===== config.mk =====
export PLATFORM = ihp-sg13g2
export DESIGN_NAME = vga_fb_writer
export DESIGN_NICKNAME = d
export VERILOG_FILES = /design/src/rtl/vga_pkg.sv /design/src/rtl/fb_addr_gen.sv /design/src/rtl/vga_fb_writer.sv
export SDC_FILE = /design/constraint.sdc
export NUM_CORES = 1
export LEC_CHECK = 0
export ABC_AREA = 1
export BUFFER_PORTS_ARGS = -buffer_cell sg13g2_buf_2
export CORE_MARGIN = 25
export CORE_UTILIZATION = 40
export CTS_CLUSTER_DIAMETER = 40
export DETAILED_ROUTE_END_ITERATION = 10
export PLACE_DENSITY_LB_ADDON = 0.08
export SLEW_MARGIN = 30
export SYNTH_ARGS = -nofsm -noshare
export SYNTH_HDL_FRONTEND = slang
export SYNTH_HIERARCHICAL = 1
export SYNTH_SLANG_ARGS = --single-unit
export TNS_END_PERCENT = 20

===== constraint.sdc =====
create_clock -name clk -period 3.75 [get_ports clk]
set_clock_uncertainty 0.05 [all_clocks]
set_input_delay 0.9375 -clock clk [delete_from_list [all_inputs] [get_ports clk]]
set_output_delay 0.9375 -clock clk [all_outputs]
set_load 0.01 [all_outputs]

===== src/rtl/vga_pkg.sv =====
// Shared framebuffer geometry and writer state encoding, used by both the
// writer and the display-side reader so the two ends agree on box placement.
`default_nettype none

package vga_pkg;

  typedef enum logic [1:0] {
    IDLE  = 2'd0,
    WRITE = 2'd1,
    DONE  = 2'd2
  } fb_state_t;

  localparam int X_BEGIN   = 270;
  localparam int Y_BEGIN   = 190;
  localparam int X_BOXSIZE = 100;
  localparam int Y_BOXSIZE = 100;
  localparam int FB_STRIDE = 255;

endpackage

`default_nettype wire


===== src/rtl/fb_addr_gen.sv =====
// Column/row walker for the box; produces col + STRIDE*row using a row_base
// accumulator instead of a multiplier.
`default_nettype none

module fb_addr_gen #(
  parameter int BOX_W  = 100,
  parameter int BOX_H  = 100,
  parameter int STRIDE = 255,
  parameter int ADDR_W = 16
) (
  input  logic              clk,
  input  logic              rst,
  input  logic              clear,
  input  logic              advance,
  output logic [ADDR_W-1:0] addr,
  output logic              last
);

  localparam int COL_W = (BOX_W > 1) ? $clog2(BOX_W) : 1;
  localparam int ROW_W = (BOX_H > 1) ? $clog2(BOX_H) : 1;
  localparam logic [COL_W-1:0]  COL_LAST = COL_W'(BOX_W - 1);
  localparam logic [ROW_W-1:0]  ROW_LAST = ROW_W'(BOX_H - 1);
  localparam logic [ADDR_W-1:0] STEP     = ADDR_W'(STRIDE);

  logic [COL_W-1:0]  col, col_cur, col_next;
  logic [ROW_W-1:0]  row, row_cur, row_next;
  logic [ADDR_W-1:0] row_base, base_cur, base_next;

  // clear rewinds to (0,0) first so clear+advance lands on the pixel after origin
  always_comb begin
    col_cur   = clear ? '0 : col;
    row_cur   = clear ? '0 : row;
    base_cur  = clear ? '0 : row_base;
    col_next  = col_cur;
    row_next  = row_cur;
    base_next = base_cur;
    if (advance) begin
      if (col_cur == COL_LAST) begin
        col_next  = '0;
        row_next  = row_cur + ROW_W'(1);
        base_next = base_cur + STEP;
      end else begin
        col_next  = col_cur + COL_W'(1);
      end
    end
  end

  always_ff @(posedge clk) begin
    if (!rst) begin
      col      <= '0;
      row      <= '0;
      row_base <= '0;
    end else begin
      col      <= col_next;
      row      <= row_next;
      row_base <= base_next;
    end
  end

  assign addr = row_base + ADDR_W'(col);
  assign last = (col == COL_LAST) && (row == ROW_LAST);

endmodule

`default_nettype wire


===== src/rtl/vga_fb_writer.sv =====
// Framebuffer writer: turns an SOF-framed valid/ready pixel stream into
// registered single-port RAM writes at col + STRIDE*row.
`default_nettype none

module vga_fb_writer
  import vga_pkg::*;
#(
  parameter int BOX_W  = X_BOXSIZE,
  parameter int BOX_H  = Y_BOXSIZE,
  parameter int STRIDE = FB_STRIDE,
  parameter int ADDR_W = 16
) (
  input  logic              clk,
  input  logic              rst,
  input  logic              s_valid,
  output logic              s_ready,
  input  logic [7:0]        s_data,
  input  logic              s_sof,
  output logic              wr_en,
  output logic [ADDR_W-1:0] wr_addr,
  output logic [7:0]        wr_data,
  output logic              busy,
  output logic              frame_done,
  output logic              err_drop,
  output logic              err_resync
);

  localparam bit SINGLE = (BOX_W == 1) && (BOX_H == 1);

  fb_state_t         state, state_next;
  logic              accept;
  logic              gen_clear, gen_advance, gen_last;
  logic [ADDR_W-1:0] gen_addr;
  logic              wr_en_d, drop_d, resync_d, done_d;
  logic [ADDR_W-1:0] wr_addr_d;

  assign s_ready = rst && (state != DONE);
  assign accept  = s_valid && s_ready;

  fb_addr_gen #(
    .BOX_W  (BOX_W),
    .BOX_H  (BOX_H),
    .STRIDE (STRIDE),
    .ADDR_W (ADDR_W)
  ) u_addr_gen (
    .clk     (clk),
    .rst     (rst),
    .clear   (gen_clear),
    .advance (gen_advance),
    .addr    (gen_addr),
    .last    (gen_last)
  );

  always_ff @(posedge clk) begin
    if (!rst) state <= IDLE;
    else      state <= state_next;
  end

  always_comb begin
    state_next  = state;
    gen_clear   = 1'b0;
    gen_advance = 1'b0;
    wr_en_d     = 1'b0;
    wr_addr_d   = gen_addr;
    drop_d      = 1'b0;
    resync_d    = 1'b0;
    done_d      = 1'b0;
    case (state)
      IDLE: begin
        if (accept) begin
          if (s_sof) begin
            wr_en_d     = 1'b1;
            wr_addr_d   = '0;
            gen_clear   = 1'b1;
            gen_advance = 1'b1;
            done_d      = SINGLE;
            state_next  = SINGLE ? DONE : WRITE;
          end else begin
            drop_d      = 1'b1;
          end
        end
      end
      WRITE: begin
        if (accept) begin
          wr_en_d     = 1'b1;
          gen_advance = 1'b1;
          if (s_sof) begin
            // restart the frame at origin; this beat is pixel (0,0)
            resync_d   = 1'b1;
            wr_addr_d  = '0;
            gen_clear  = 1'b1;
            done_d     = SINGLE;
            state_next = SINGLE ? DONE : WRITE;
          end else if (gen_last) begin
            done_d     = 1'b1;
            state_next = DONE;
          end
        end
      end
      DONE:    state_next = IDLE;
      default: state_next = IDLE;
    endcase
  end

  always_ff @(posedge clk) begin
    if (!rst) begin
      wr_en      <= 1'b0;
      wr_addr    <= '0;
      wr_data    <= '0;
      busy       <= 1'b0;
      frame_done <= 1'b0;
      err_drop   <= 1'b0;
      err_resync <= 1'b0;
    end else begin
      wr_en      <= wr_en_d;
      if (wr_en_d) begin
        wr_addr  <= wr_addr_d;
        wr_data  <= s_data;
      end
      busy       <= (state_next == WRITE);
      frame_done <= done_d;
      err_drop   <= drop_d;
      err_resync <= resync_d;
    end
  end

endmodule

`default_nettype wire


# After elaboration in Yosys (flattened, before gate mapping)
# Index checks and enable logic that the tools add are counted.
# Widths: inputs -> output; s select.
dict set report op_classes {
  addsub 4
  n_eq_ne 6
  muxes 25
  bitwise_logic 3
  reduce_logical 8
}
# operator n
set op_table {}
lappend op_table {{$mux 16} 6}
lappend op_table {{$mux 7} 6}
lappend op_table {{$eq 7x7->1 const B} 3}
lappend op_table {{$add 16x7->16} 1}
lappend op_table {{$add 16x8->16 const B} 1}
lappend op_table {{$add 7x1->7 const B} 2}
lappend op_table {{$mux 2} 5}
lappend op_table {{$mux 1} 6}
lappend op_table {{$eq 2x1->1 const B} 2}
lappend op_table {{$pmux 2 s2} 1}
lappend op_table {{$reduce_or 4->1} 1}
lappend op_table {{$logic_and 1x1->1} 3}
lappend op_table {{$not 1->1} 3}
lappend op_table {{$reduce_and 3->1} 1}
lappend op_table {{$logic_not 2->1} 1}
lappend op_table {{$ne 2x2->1 const B} 1}
lappend op_table {{$pmux 1 s2} 1}
lappend op_table {{$reduce_and 2->1} 1}
lappend op_table {{$reduce_or 2->1} 1}
dict set report word_totals {
  regBits 61
  inputBits 12
  out_inout_bits 30
  elab_cells 57
}

# Longest topological paths before layout
# Gate-level depths: netlist of run 1.
dict set report depth {
  depth_word 9
  mapped_depth 22
  ltp_nobuf 18
}

# Cells and area by module
# The synthesis of run 1 kept the hierarchy.
# mod instances cells_each area_each_um2
set modules_own_cells {}
lappend modules_own_cells {fb_addr_gen 1 246 3394.7}
lappend modules_own_cells {vga_fb_writer 1 176 2768.8}

# Least setup slack after synthesis of run 1
# OpenSTA, ideal clock, no wires.
dict set report synth_path {
  path_kind {in2reg}
  start {input rst}
  end {register u_addr_gen.row_base[15]}
  setup_ps 124
  t_arrival_ps 2497
  t_required_ps 3576
  setup_slack_ps 1079
  path_stages 18
  cell_sequence {buf_8 > inv_2 > a21oi_2 > nand4_1 > buf_4 > nand2_2 > buf_8 > nand3_1 > nor2_2 > and2_1 > buf_8 > and3_2 > nand2_2 > nor3_2 > nand2_2 > nor2_2 > xnor2_1 > nor2_1}
}
dict set report synth_via {
  elab_cells_between_ends 12
  cone_classes {add/sub: 1; eq/ne: 1; mux: 8; reduce/logical: 2}
}
# item line
set synth_lines {}
lappend synth_lines {{start, declared} vga_fb_writer.sv:14} ;# input logic rst,
lappend synth_lines {{$logic_and 1x1->1 (*)} vga_fb_writer.sv:37} ;# assign s_ready = rst && (state != DONE);
lappend synth_lines {{named net s_ready} vga_fb_writer.sv:16} ;# output logic s_ready,
lappend synth_lines {{$logic_and 1x1->1 (*)} vga_fb_writer.sv:38} ;# assign accept = s_valid && s_ready;
lappend synth_lines {{$mux 1} vga_fb_writer.sv:84} ;# if (accept) begin
lappend synth_lines {{$pmux 1 s2 (*)} vga_fb_writer.sv:68} ;# case (state)
lappend synth_lines {{named net gen_advance} vga_fb_writer.sv:32} ;# logic gen_clear, gen_advance, gen_last;
lappend synth_lines {{$mux 16 (*)} fb_addr_gen.sv:37} ;# if (advance) begin
lappend synth_lines {{end signal, assigned} fb_addr_gen.sv:56} ;# row_base <= base_next;
lappend synth_lines {{end, declared} fb_addr_gen.sv:27} ;# logic [ADDR_W-1:0] row_base, base_cur, base_next;
# Mark *: on every way through the listed nets, which the timed path passes. The rest lies on a longest branch.
# A chain may end at the register's enable or synchronous reset.

# Worst setup path in the final report of run 1
dict set report layout_path {
  start {input rst}
  end {register u_addr_gen.row_base[15]}
}
dict set report layout_via {
  elab_chain_cells 8
  elab_cells_between_ends 12
  cone_classes {add/sub: 1; eq/ne: 1; mux: 8; reduce/logical: 2}
}
# item line
set layout_rtl {}
lappend layout_rtl {{$logic_and 1x1->1 (*)} vga_fb_writer.sv:37}
lappend layout_rtl {{$logic_and 1x1->1 (*)} vga_fb_writer.sv:38}
lappend layout_rtl {{$mux 1 (*)} vga_fb_writer.sv:84}
lappend layout_rtl {{$mux 1 (*)} n/a}
lappend layout_rtl {{named net gen_clear} vga_fb_writer.sv:32}
lappend layout_rtl {{$mux 16 / $mux 7 (equally long branches)} {fb_addr_gen.sv:33, fb_addr_gen.sv:31}}
lappend layout_rtl {{$add 16x8->16 / $eq 7x7->1 (equally long branches)} {fb_addr_gen.sv:41, fb_addr_gen.sv:38}}
lappend layout_rtl {{$mux 16} fb_addr_gen.sv:38} ;# if (col_cur == COL_LAST) begin
lappend layout_rtl {{$mux 16 (*)} fb_addr_gen.sv:37}
# Marked as above.

==> flow_metrics.py, run 1 <==
metrics = {
    "setup_path": {
        "cp_max_fo": 8,
        "cp-end-kind": "flop",
        "critical_path_class": "input pin to flop",
        "timing.critical_path.arrival_ps": 2840,
        "reg2reg_from": "busy$_SDFF_PN0_",
        "path_cells": "buf_2 > inv_2 > a21oi_2 > nand4_1 > inv_1 > buf_1 > nor2_1 > nor4_1 > nand2_1 > and3_2 > nand2_2 > nor3_2 > nand2_2 > nor2_2 > xnor2_1 > nor2_1",
        "critical_path.startpoint": "rst",
        "critPathTopFamily": "simple AND/OR/NAND/NOR gates",
        "worst_setup_path_start_kind": "input pin",
        "crit_required_ps": 3910,
        "path_buf_inv": 4,
        "max_stage_delay_ps": 280,
        "critPathSlowestCell": "nand4_1",
    },
    "logic_synthesis": {
        "syn_area_um2": 6164,
        "ys_warn_count": 4,
        "avgSynthCellArea_um2": 14.61,
        "synth-seq-cells": 60,
        "synth_compound_area_share_pct": 4.974,
        "synthMuxAreaShare_pct": 0,
        "synth_xor_area_share_pct": 3.533,
        "synthSimpleGateAreaFrac_pct": 36.12,
        "ys_seq_area_share_pct": 47.69,
        "postSynthCellCount": 422,
        "ys_types": 32,
        "synth_comb_area_leader": "simple AND/OR/NAND/NOR gates",
    },
    "floorplanning": {
        "coreArea_um2": 14920,
        "start_util_pct": 41.31,
        "ios": 42,
        "rows": 32,
        "die_h_um": 174.1,
        "well_tap_count": 0,
        "die_area_um2": 30320,
        "die_w_um": 174.1,
    },
    "sta": {
        "setup_violations": 0,
        "relSlewSlack_pct": 87.61,
        "tightest_slew_ps": 310.7,
        "slew_violations": 0,
        "drv_fanout": 1,
        "finalSetupTns_ps": 0,
        "finalHoldViolCount": 0,
        "finalCritPeriodShare_pct": 71.64,
        "max_freq_mhz": 372.3,
        "rsz0062_at_grt": "false",
        "min_period_ps": 2686,
    },
    "drt": {
        "topRoutingLayerUsed": "Metal4",
        "ant_nets": 0,
        "dr.pass1.iters": 4,
        "dr.first_iter.drc_count": 97,
        "wl_per_cell_um": 20.21,
        "vias": 2877,
        "vias_per_cell": 5.279,
        "wirelength_metal2_um": 5726,
        "routed_wl_um": 11020,
        "drc_errors": 0,
        "metal4_wirelength_um": 169,
        "metal3_length_um": 5120,
    },
    "cts": {
        "htree_levels": 4,
        "cts_setup_buffers": 0,
        "cts_buffers": 17,
        "cts.path.max_buffers": 2,
        "cts_tree": "built",
        "ctsResizeCount": 0,
        "cts.hold.buffers_added": 0,
        "clock-root-buffer": "buf_4",
        "clk_pin_slew_ps": 30,
        "clock_latency_ps": 330,
        "clock_sinks": 60,
    },
    "power_and_ir_drop": {
        "power.density_nw_per_um2": 204.8,
        "p_total_w": 0.001493,
        "p_leak_nw": 506.5,
        "vdd_ir_drop_max_uv": 4301,
    },
    "placed_design": {
        "io_buffer_count": 41,
        "gp_congestion": 0.4821,
        "dp_hpwl_um": 8684,
        "place_area_um2": 6878,
    },
    "grt": {
        "grt_max_degree": 17,
        "grt_pass1_wl_um": 17910,
        "grt_overflow_total": 0,
        "grt_pass1_vias": 2970,
        "antenna_found_initial": 0,
        "gr-usage-all-layers_pct": 5.102,
    },
    "outcome": {
        "status": "finished with violations",
        "violations": "fanout limit",
    },
    "hold_path": {
        "hold_class": "flop to flop",
        "min_from": "u_addr_gen/row_base[12]$_SDFF_PN0_",
    },
    "layout": {
        "final_common_cell": "nand2_1",
        "nets": 555,
        "final_layout_size_suffix_gt1_share_pct": 14.86,
        "num-fill-cells": 916,
        "stdcell_area_um2": 7292,
        "area_growth_pct": 18.31,
        "mostFrequentLayoutCells": "nand2_1, dfrbpq_1, tiehi",
        "n_antenna_cell": 0,
    },
    "flow_run": {
        "max-cap-violations": 0,
    },
}
synth_stat cells (all sizes together):
| cell | count | share of area [%] |
|---|---|---|
| nor3 | 27 | 4.2 |
| nor2b | 27 | 4.0 |
| and2 | 2 | 0.29 |
| and3 | 2 | 0.41 |
| nand2 | 100 | 12 |
| tiehi | 2 | 0.24 |
| nor4 | 7 | 1.2 |
| nand4 | 2 | 0.35 |
| nor2 | 47 | 5.9 |
| buf | 19 | 3.9 |
| o21ai | 7 | 1.0 |
| inv | 39 | 3.6 |
| xnor2 | 10 | 2.4 |
| nand3 | 9 | 1.3 |
| xor2 | 5 | 1.2 |
| nand3b | 25 | 5.2 |
| nand2b | 6 | 0.97 |
| dfrbpq | 60 | 48 |
| a21oi | 25 | 3.8 |
| a22oi | 1 | 0.18 |
flip-flops by register name, summed over array words and instances, names as in the netlist, 7 cells and up:
| signal | flops |
|---|---|
| wr_data | 8 |
| wr_addr | 16 |
| u_addr_gen/row_base | 16 |
| u_addr_gen/col | 7 |
| u_addr_gen/row | 7 |
logic make-up after synthesis:
| kind of cell | Yosys count |
|---|---|
| and+or+nand+nor | 254 |
| DFF | 60 |
| buffers and inverters | 58 |
| AOI/OAI and AO/OA | 33 |
| xor gates and xnor gates | 15 |
| other | 2 |
final cells by class:
cell class | count | area (um^2) | share of cell area (%)
clock buffers | 17 | 391.9 | 5.374
flip-flops and latches | 60 | 2939 | 40.31
multi-input cells | 302 | 2751 | 37.72
tie cells | 60 | 435.5 | 5.972
repair buffers | 63 | 531.6 | 7.290
clock inverters | 4 | 21.77 | 0.2986
inverters | 39 | 221.4 | 3.036
per-layer routing:
metal / vias to the layer above / track usage (%)
Metal1: 1581 / -
Metal3: 49 / 8.685
Metal2: 1247 / 12.05
Metal5: - / 0
Metal4: 0 / 0.01450
tightest hold or removal path, cell delays in order, from the launching register on:
cell	delay (ps)
dfrbpq_1	180
a21oi_1	70
nor3_1	40
power by group:
part,total [W],switching (W),internal [W]
combinational,0.0000856,0.0000494,0.0000361
clock,0.000509,0.000185,0.000324
sequential,0.000899,0.00000651,0.000892
total,0.00149,0.000241,0.00125
final timing paths:
| path | cells past startpoint | slack, ps | end |
|---|---|---|---|
| max | 16 | 1060 | u_addr_gen/row_base[15]$_SDFF_PN0_ |
| max reg2reg | 15 | 1530 | u_addr_gen/row_base[15]$_SDFF_PN0_ |
| min | 2 | 270 | u_addr_gen/row_base[12]$_SDFF_PN0_ |
| min reg2reg | 2 | 270 | u_addr_gen/row_base[12]$_SDFF_PN0_ |
per-stage QoR:
stage / setup WS [ps] / instances / hold slack [ps] / util, %
final: 1064 / 545 / 270.0 / 48.87
after global routing: 781.7 / 545 / 299.6 / 48.87
after CTS: 1017 / 545 / 270.7 / 48.87
after detailed placement: 684.8 / 524 / 262.0 / 46.10
after global placement: 782.1 / 524 / 258.6 / 46.10
after floorplan: 1079 / 480 / 236.7 / -
(Power assumes the default switching activity.)
==> run 2: changes to the inputs <==
==> constraint.sdc (replaced) <==
create_clock -name clk -period 2.75 [get_ports clk]
set_clock_uncertainty 0.05 [all_clocks]
set_input_delay 0.6875 -clock clk [delete_from_list [all_inputs] [get_ports clk]]
set_output_delay 0.6875 -clock clk [all_outputs]
set_load 0.01 [all_outputs]
==> flow_metrics.py, run 2 (same netlist as run 1, synthesis figures left out) <==
metrics = {
    "hold_path": {
        "hold_class": "flop to flop",
        "holdPathStages": 2,
        "min_from": "u_addr_gen/row_base[12]$_SDFF_PN0_",
    },
    "power_and_ir_drop": {
        "power.density_nw_per_um2": 278.8,
        "p_leak_nw": 502.2,
        "vdd_ir_drop_max_uv": 9000,
    },
    "cts": {
        "clk_pin_slew_ps": 30,
        "clock_latency_ps": 340,
        "htree_levels": 4,
        "ctsResizeCount": 0,
        "cts_buffers": 17,
        "cts.path.max_buffers": 2,
        "clock-root-buffer": "buf_4",
        "cts_tree": "built",
        "clock_sinks": 60,
        "cts_setup_buffers": 0,
        "cts.hold.buffers_added": 0,
    },
    "placed_design": {
        "io_buffer_count": 41,
        "gp_congestion": 0.4845,
        "dp_hpwl_um": 8833,
        "dpl_worst_slack_ps": 242.9,
    },
    "setup_path": {
        "rr_worst_depth": 14,
        "cp-end-kind": "flop",
        "timing.critical_path.arrival_ps": 2330,
        "cp_max_fo": 7,
        "max_stage_delay_ps": 210,
        "critical_path.startpoint": "rst",
        "critPathTopFamily": "simple AND/OR/NAND/NOR gates",
        "reg2reg_slack_ps": 710,
        "path_cells": "buf_2 > inv_2 > a21oi_2 > nand4_1 > nand2_2 > nand3_1 > nor2_2 > and2_1 > and3_2 > nand2_2 > nor3_2 > nand2_2 > nor2_2 > xnor2_1 > nor2_1",
        "worst_setup_path_start_kind": "input pin",
        "critical-path-top-cell-by-count": "nand2_2",
        "reg2reg_from": "busy$_SDFF_PN0_",
        "critPathSlowestCell": "and2_1",
        "crit_required_ps": 2910,
        "critical_path_class": "input pin to flop",
        "path_buf_inv": 2,
        "critical_path_depth": 15,
    },
    "grt": {
        "gr-usage-metal4_pct": 0,
        "busiest_layer": "Metal2",
        "grt_overflow_total": 0,
        "antenna_found_initial": 0,
        "gr-usage-metal3_pct": 8.516,
        "grt_pass1_vias": 2930,
        "grt_util_metal2_pct": 12.60,
        "grt_pass1_wl_um": 17990,
        "grt_max_degree": 17,
        "gr-usage-all-layers_pct": 5.172,
    },
    "sta": {
        "drv_fanout": 1,
        "setup_violations": 0,
        "finalSetupTns_ps": 0,
        "slew_violations": 0,
        "tightest_slew_ps": 229.7,
        "rsz0062_at_grt": "false",
        "timing.hold.ws_ps": 268.5,
        "setup_slack_ps": 582.4,
        "max_freq_mhz": 461.3,
        "finalCritPeriodShare_pct": 78.82,
        "relSlewSlack_pct": 90.84,
        "min_period_ps": 2168,
        "finalHoldViolCount": 0,
    },
    "layout": {
        "mostFrequentLayoutCells": "nand2_1, dfrbpq_1, tiehi",
        "largestRegisters": "u_addr_gen/row_base (16), wr_addr (16), wr_data (8)",
        "nets": 558,
        "regArea_um2": 2939,
        "final_common_cell": "nand2_1",
        "multi_input_comb_area_um2": 2751,
        "final_layout_size_suffix_gt1_share_pct": 14.96,
        "area_growth_pct": 18.69,
        "n_antenna_cell": 0,
        "num-fill-cells": 914,
    },
    "floorplanning": {
        "start_util_pct": 41.31,
        "die_w_um": 174.1,
        "die_area_um2": 30320,
        "ios": 42,
        "well_tap_count": 0,
        "rows": 32,
        "coreArea_um2": 14920,
        "die_h_um": 174.1,
    },
    "drt": {
        "vias": 2856,
        "routed_wl_um": 11060,
        "vias_per_cell": 5.212,
        "dr.pass1.iters": 4,
        "ant_nets": 0,
        "wl_per_cell_um": 20.18,
        "dr.first_iter.drc_count": 107,
        "drc_errors": 0,
    },
    "flow_run": {
        "max-cap-violations": 0,
    },
    "outcome": {
        "violations": "fanout limit",
        "status": "finished with violations",
    },
}
-- run 2: cell count changes in the layout (fill, tap and decap cells not counted) --
cell,change
buf_2,+1
buf_1,+2
-- run 2: metal layers --
metal	share of wire (%)	vias up	wire (um)
Metal3	46	46	5083
Metal1	-	1587	-
Metal2	53	1223	5811
Metal4	1.5	0	166
Metal5	0	-	0
-- run 2: final cells by class --
| cell class | count | area share, % |
|---|---|---|
| clock buffers | 17 | 5.357 |
| clock inverters | 4 | 0.2976 |
| inverters | 39 | 3.026 |
| multi-input cells | 302 | 37.60 |
| flip-flops and latches | 60 | 40.18 |
| tie cells | 60 | 5.952 |
| repair buffers | 66 | 7.589 |
-- run 2: final timing paths --
kind                                        end
max          u_addr_gen/row_base[15]$_SDFF_PN0_
min          u_addr_gen/row_base[12]$_SDFF_PN0_
max reg2reg  u_addr_gen/row_base[15]$_SDFF_PN0_
min reg2reg  u_addr_gen/row_base[12]$_SDFF_PN0_
-- run 2: worst reg2reg max path: cells and delay by family (launching register included) --
kind,cells,stage delay [ps]
and+or+nand+nor,11,1350
DFF,1,220
AOI/OAI and AO/OA,1,110
buffers and inverters,1,100
xor gates and xnor gates,1,90
-- run 2: power breakdown --
group	total [W]	switching, W	internal (W)
registers	0.00122	0.00000856	0.00122
clock network	0.000697	0.000254	0.000442
logic	0.000118	0.0000680	0.0000499
total	0.00204	0.000331	0.00171
-- run 2: stage by stage --
| step | instances | instance area (um^2) | util (%) | total power [W] |
|---|---|---|---|---|
| after floorplan | 480 | 6584 | - | 0.001313 |
| after global placement | 527 | 6902 | 46.25 | 0.001355 |
| after detailed placement | 527 | 6902 | 46.25 | 0.001356 |
| after CTS | 548 | 7316 | 49.03 | 0.002065 |
| after global routing | 548 | 7316 | 49.03 | 0.002116 |
| final | 548 | 7316 | 49.03 | 0.002039 |
==> run 3: changes to the inputs <==
==> constraint.sdc (replaced) <==
create_clock -name clk -period 2.1 [get_ports clk]
set_clock_uncertainty 0.05 [all_clocks]
set_input_delay 0.525 -clock clk [delete_from_list [all_inputs] [get_ports clk]]
set_output_delay 0.525 -clock clk [all_outputs]
set_load 0.01 [all_outputs]
==> flow_metrics.py, run 3 (same netlist as run 1, synthesis figures left out) <==
metrics = {
    "sta": {
        "min_period_ps": 1831,
        "finalHoldViolCount": 0,
        "finalCritPeriodShare_pct": 87.18,
        "rsz0062_at_grt": "false",
        "slew_violations": 0,
        "relSlewSlack_pct": 91.47,
        "drv_fanout": 1,
        "max_freq_mhz": 546.2,
        "setup_violations": 0,
        "timing.hold.ws_ps": 260.2,
        "tightest_slew_ps": 213.9,
        "finalSetupTns_ps": 0,
    },
    "floorplanning": {
        "rows": 32,
        "coreArea_um2": 14920,
        "die_h_um": 174.1,
        "well_tap_count": 0,
        "die_area_um2": 30320,
        "start_util_pct": 41.31,
        "ios": 42,
        "die_w_um": 174.1,
    },
    "power_and_ir_drop": {
        "vdd_ir_drop_max_uv": 13320,
        "p_total_w": 0.002677,
        "power.density_nw_per_um2": 356.7,
        "p_leak_nw": 486.1,
    },
    "layout": {
        "nets": 584,
        "area_growth_pct": 21.75,
        "mostFrequentLayoutCells": "nand2_1, dfrbpq_1, tiehi",
        "num-fill-cells": 936,
        "n_antenna_cell": 0,
        "final_layout_size_suffix_gt1_share_pct": 14.29,
        "final_common_cell": "nand2_1",
        "utilization_pct": 50.29,
        "largestRegisters": "u_addr_gen/row_base (16), wr_addr (16), wr_data (8)",
        "stdcell_count": 574,
    },
    "flow_run": {
        "max-cap-violations": 0,
    },
    "grt": {
        "grt_pass1_vias": 3120,
        "antenna_found_initial": 0,
        "gr-usage-all-layers_pct": 5.280,
        "busiest_layer": "Metal2",
        "grt_max_degree": 17,
        "gr-usage-metal4_pct": 0,
        "grt_overflow_total": 0,
        "grt_util_metal2_pct": 12.25,
        "grt_pass1_wl_um": 18570,
        "gr-usage-metal3_pct": 9.171,
    },
    "drt": {
        "drc_errors": 0,
        "vias_per_cell": 5.138,
        "routed_wl_um": 11310,
        "dr.first_iter.drc_count": 128,
        "ant_nets": 0,
        "vias": 2949,
        "dr.pass1.iters": 4,
        "wl_per_cell_um": 19.71,
    },
    "cts": {
        "clock_latency_ps": 330,
        "cts.hold.buffers_added": 0,
        "cts.path.max_buffers": 2,
        "cts_tree": "built",
        "clk_pin_slew_ps": 30,
        "clock-root-buffer": "buf_4",
        "cts_buffers": 17,
        "ctsResizeCount": 0,
        "cts_setup_buffers": 0,
        "clock_sinks": 60,
        "htree_levels": 4,
    },
    "setup_path": {
        "path_buf_inv": 0,
        "cp_max_fo": 5,
        "critical-path-top-cell-by-count": "nand2_1",
        "critical_path.startpoint": "u_addr_gen/col[0]$_SDFF_PN0_",
        "critical_path_class": "flop to flop",
        "max_stage_delay_ps": 260,
        "timing.critical_path.arrival_ps": 1990,
        "critPathTopFamily": "simple AND/OR/NAND/NOR gates",
        "critPathSlowestCell": "dfrbpq_1",
        "reg2reg_from": "u_addr_gen/col[0]$_SDFF_PN0_",
        "crit_required_ps": 2260,
        "cp-end-kind": "flop",
        "path_cells": "nand2_2 > o21ai_1 > nand2_1 > nand2_1 > nand2_1 > nand2_2 > nand2_2 > nand2_1 > nand2_2 > nand2_1 > nand3_1 > nor3_2 > nand3_1 > nand2_1 > nand2_1 > nand2_1 > nor2b_1",
        "worst_setup_path_start_kind": "flop",
    },
    "placed_design": {
        "io_buffer_count": 41,
        "dp_hpwl_um": 9019,
        "gp_congestion": 0.4926,
        "dpl.cell_count": 553,
    },
    "hold_path": {
        "hold_class": "flop to flop",
        "min_from": "u_addr_gen/row_base[12]$_SDFF_PN0_",
    },
    "outcome": {
        "status": "finished with violations",
        "violations": "fanout limit",
    },
}
-- run 3: cell types whose count changed in the layout (fill, tap and decap cells not counted) --
cell and change:
buf_1 +26
-- run 3: final cells by class --
| class | instances | area (um^2) | share of cell area, % |
|---|---|---|---|
| inverters | 39 | 221.4 | 2.950 |
| tie cells | 60 | 435.5 | 5.803 |
| flip-flops and latches | 60 | 2939 | 39.17 |
| clock buffers | 17 | 391.9 | 5.222 |
| repair buffers | 92 | 743.9 | 9.913 |
| multi-input cells | 302 | 2751 | 36.65 |
| clock inverters | 4 | 21.77 | 0.2901 |
-- run 3: power breakdown --
group	switching [W]	internal [W]
logic	0.0000900	0.0000668
registers	0.0000118	0.00159
clock network	0.000337	0.000578
-- run 3: per-stage QoR --
stage | instance area [um^2] | setup WS [ps]
6_report | 7504 | 269.2
3_3_place_gp | 7091 | 34.13
3_5_place_dp | 7091 | -33.15
5_1_grt | 7504 | 70.47
2_1_floorplan | 6584 | -158.0
4_1_cts | 7504 | 251.6
-- run 3: tightest hold or removal path, delay by kind of cell, from the launching register on --
family / cells / cell delay [ps]
flip-flops: 1 / 180
AO/OA/AOI/OAI: 1 / 70
AND/OR/NAND/NOR: 1 / 40
-- run 3: metal layers --
metal | routed length [um] | vias to the layer above
Metal1 | - | 1640
Metal2 | 5786 | 1298
Metal3 | 5493 | 11
Metal4 | 30 | 0
Metal5 | 0 | -
-- run 3: final timing paths --
path	to	slack (ps)	depth (start not counted)
hold reg to reg	u_addr_gen/row_base[12]$_SDFF_PN0_	260	2
setup / recovery	wr_addr[15]$_SDFFE_PN0P_	270	17
setup reg to reg	wr_addr[15]$_SDFFE_PN0P_	270	17
hold / removal	u_addr_gen/row_base[12]$_SDFF_PN0_	260	2
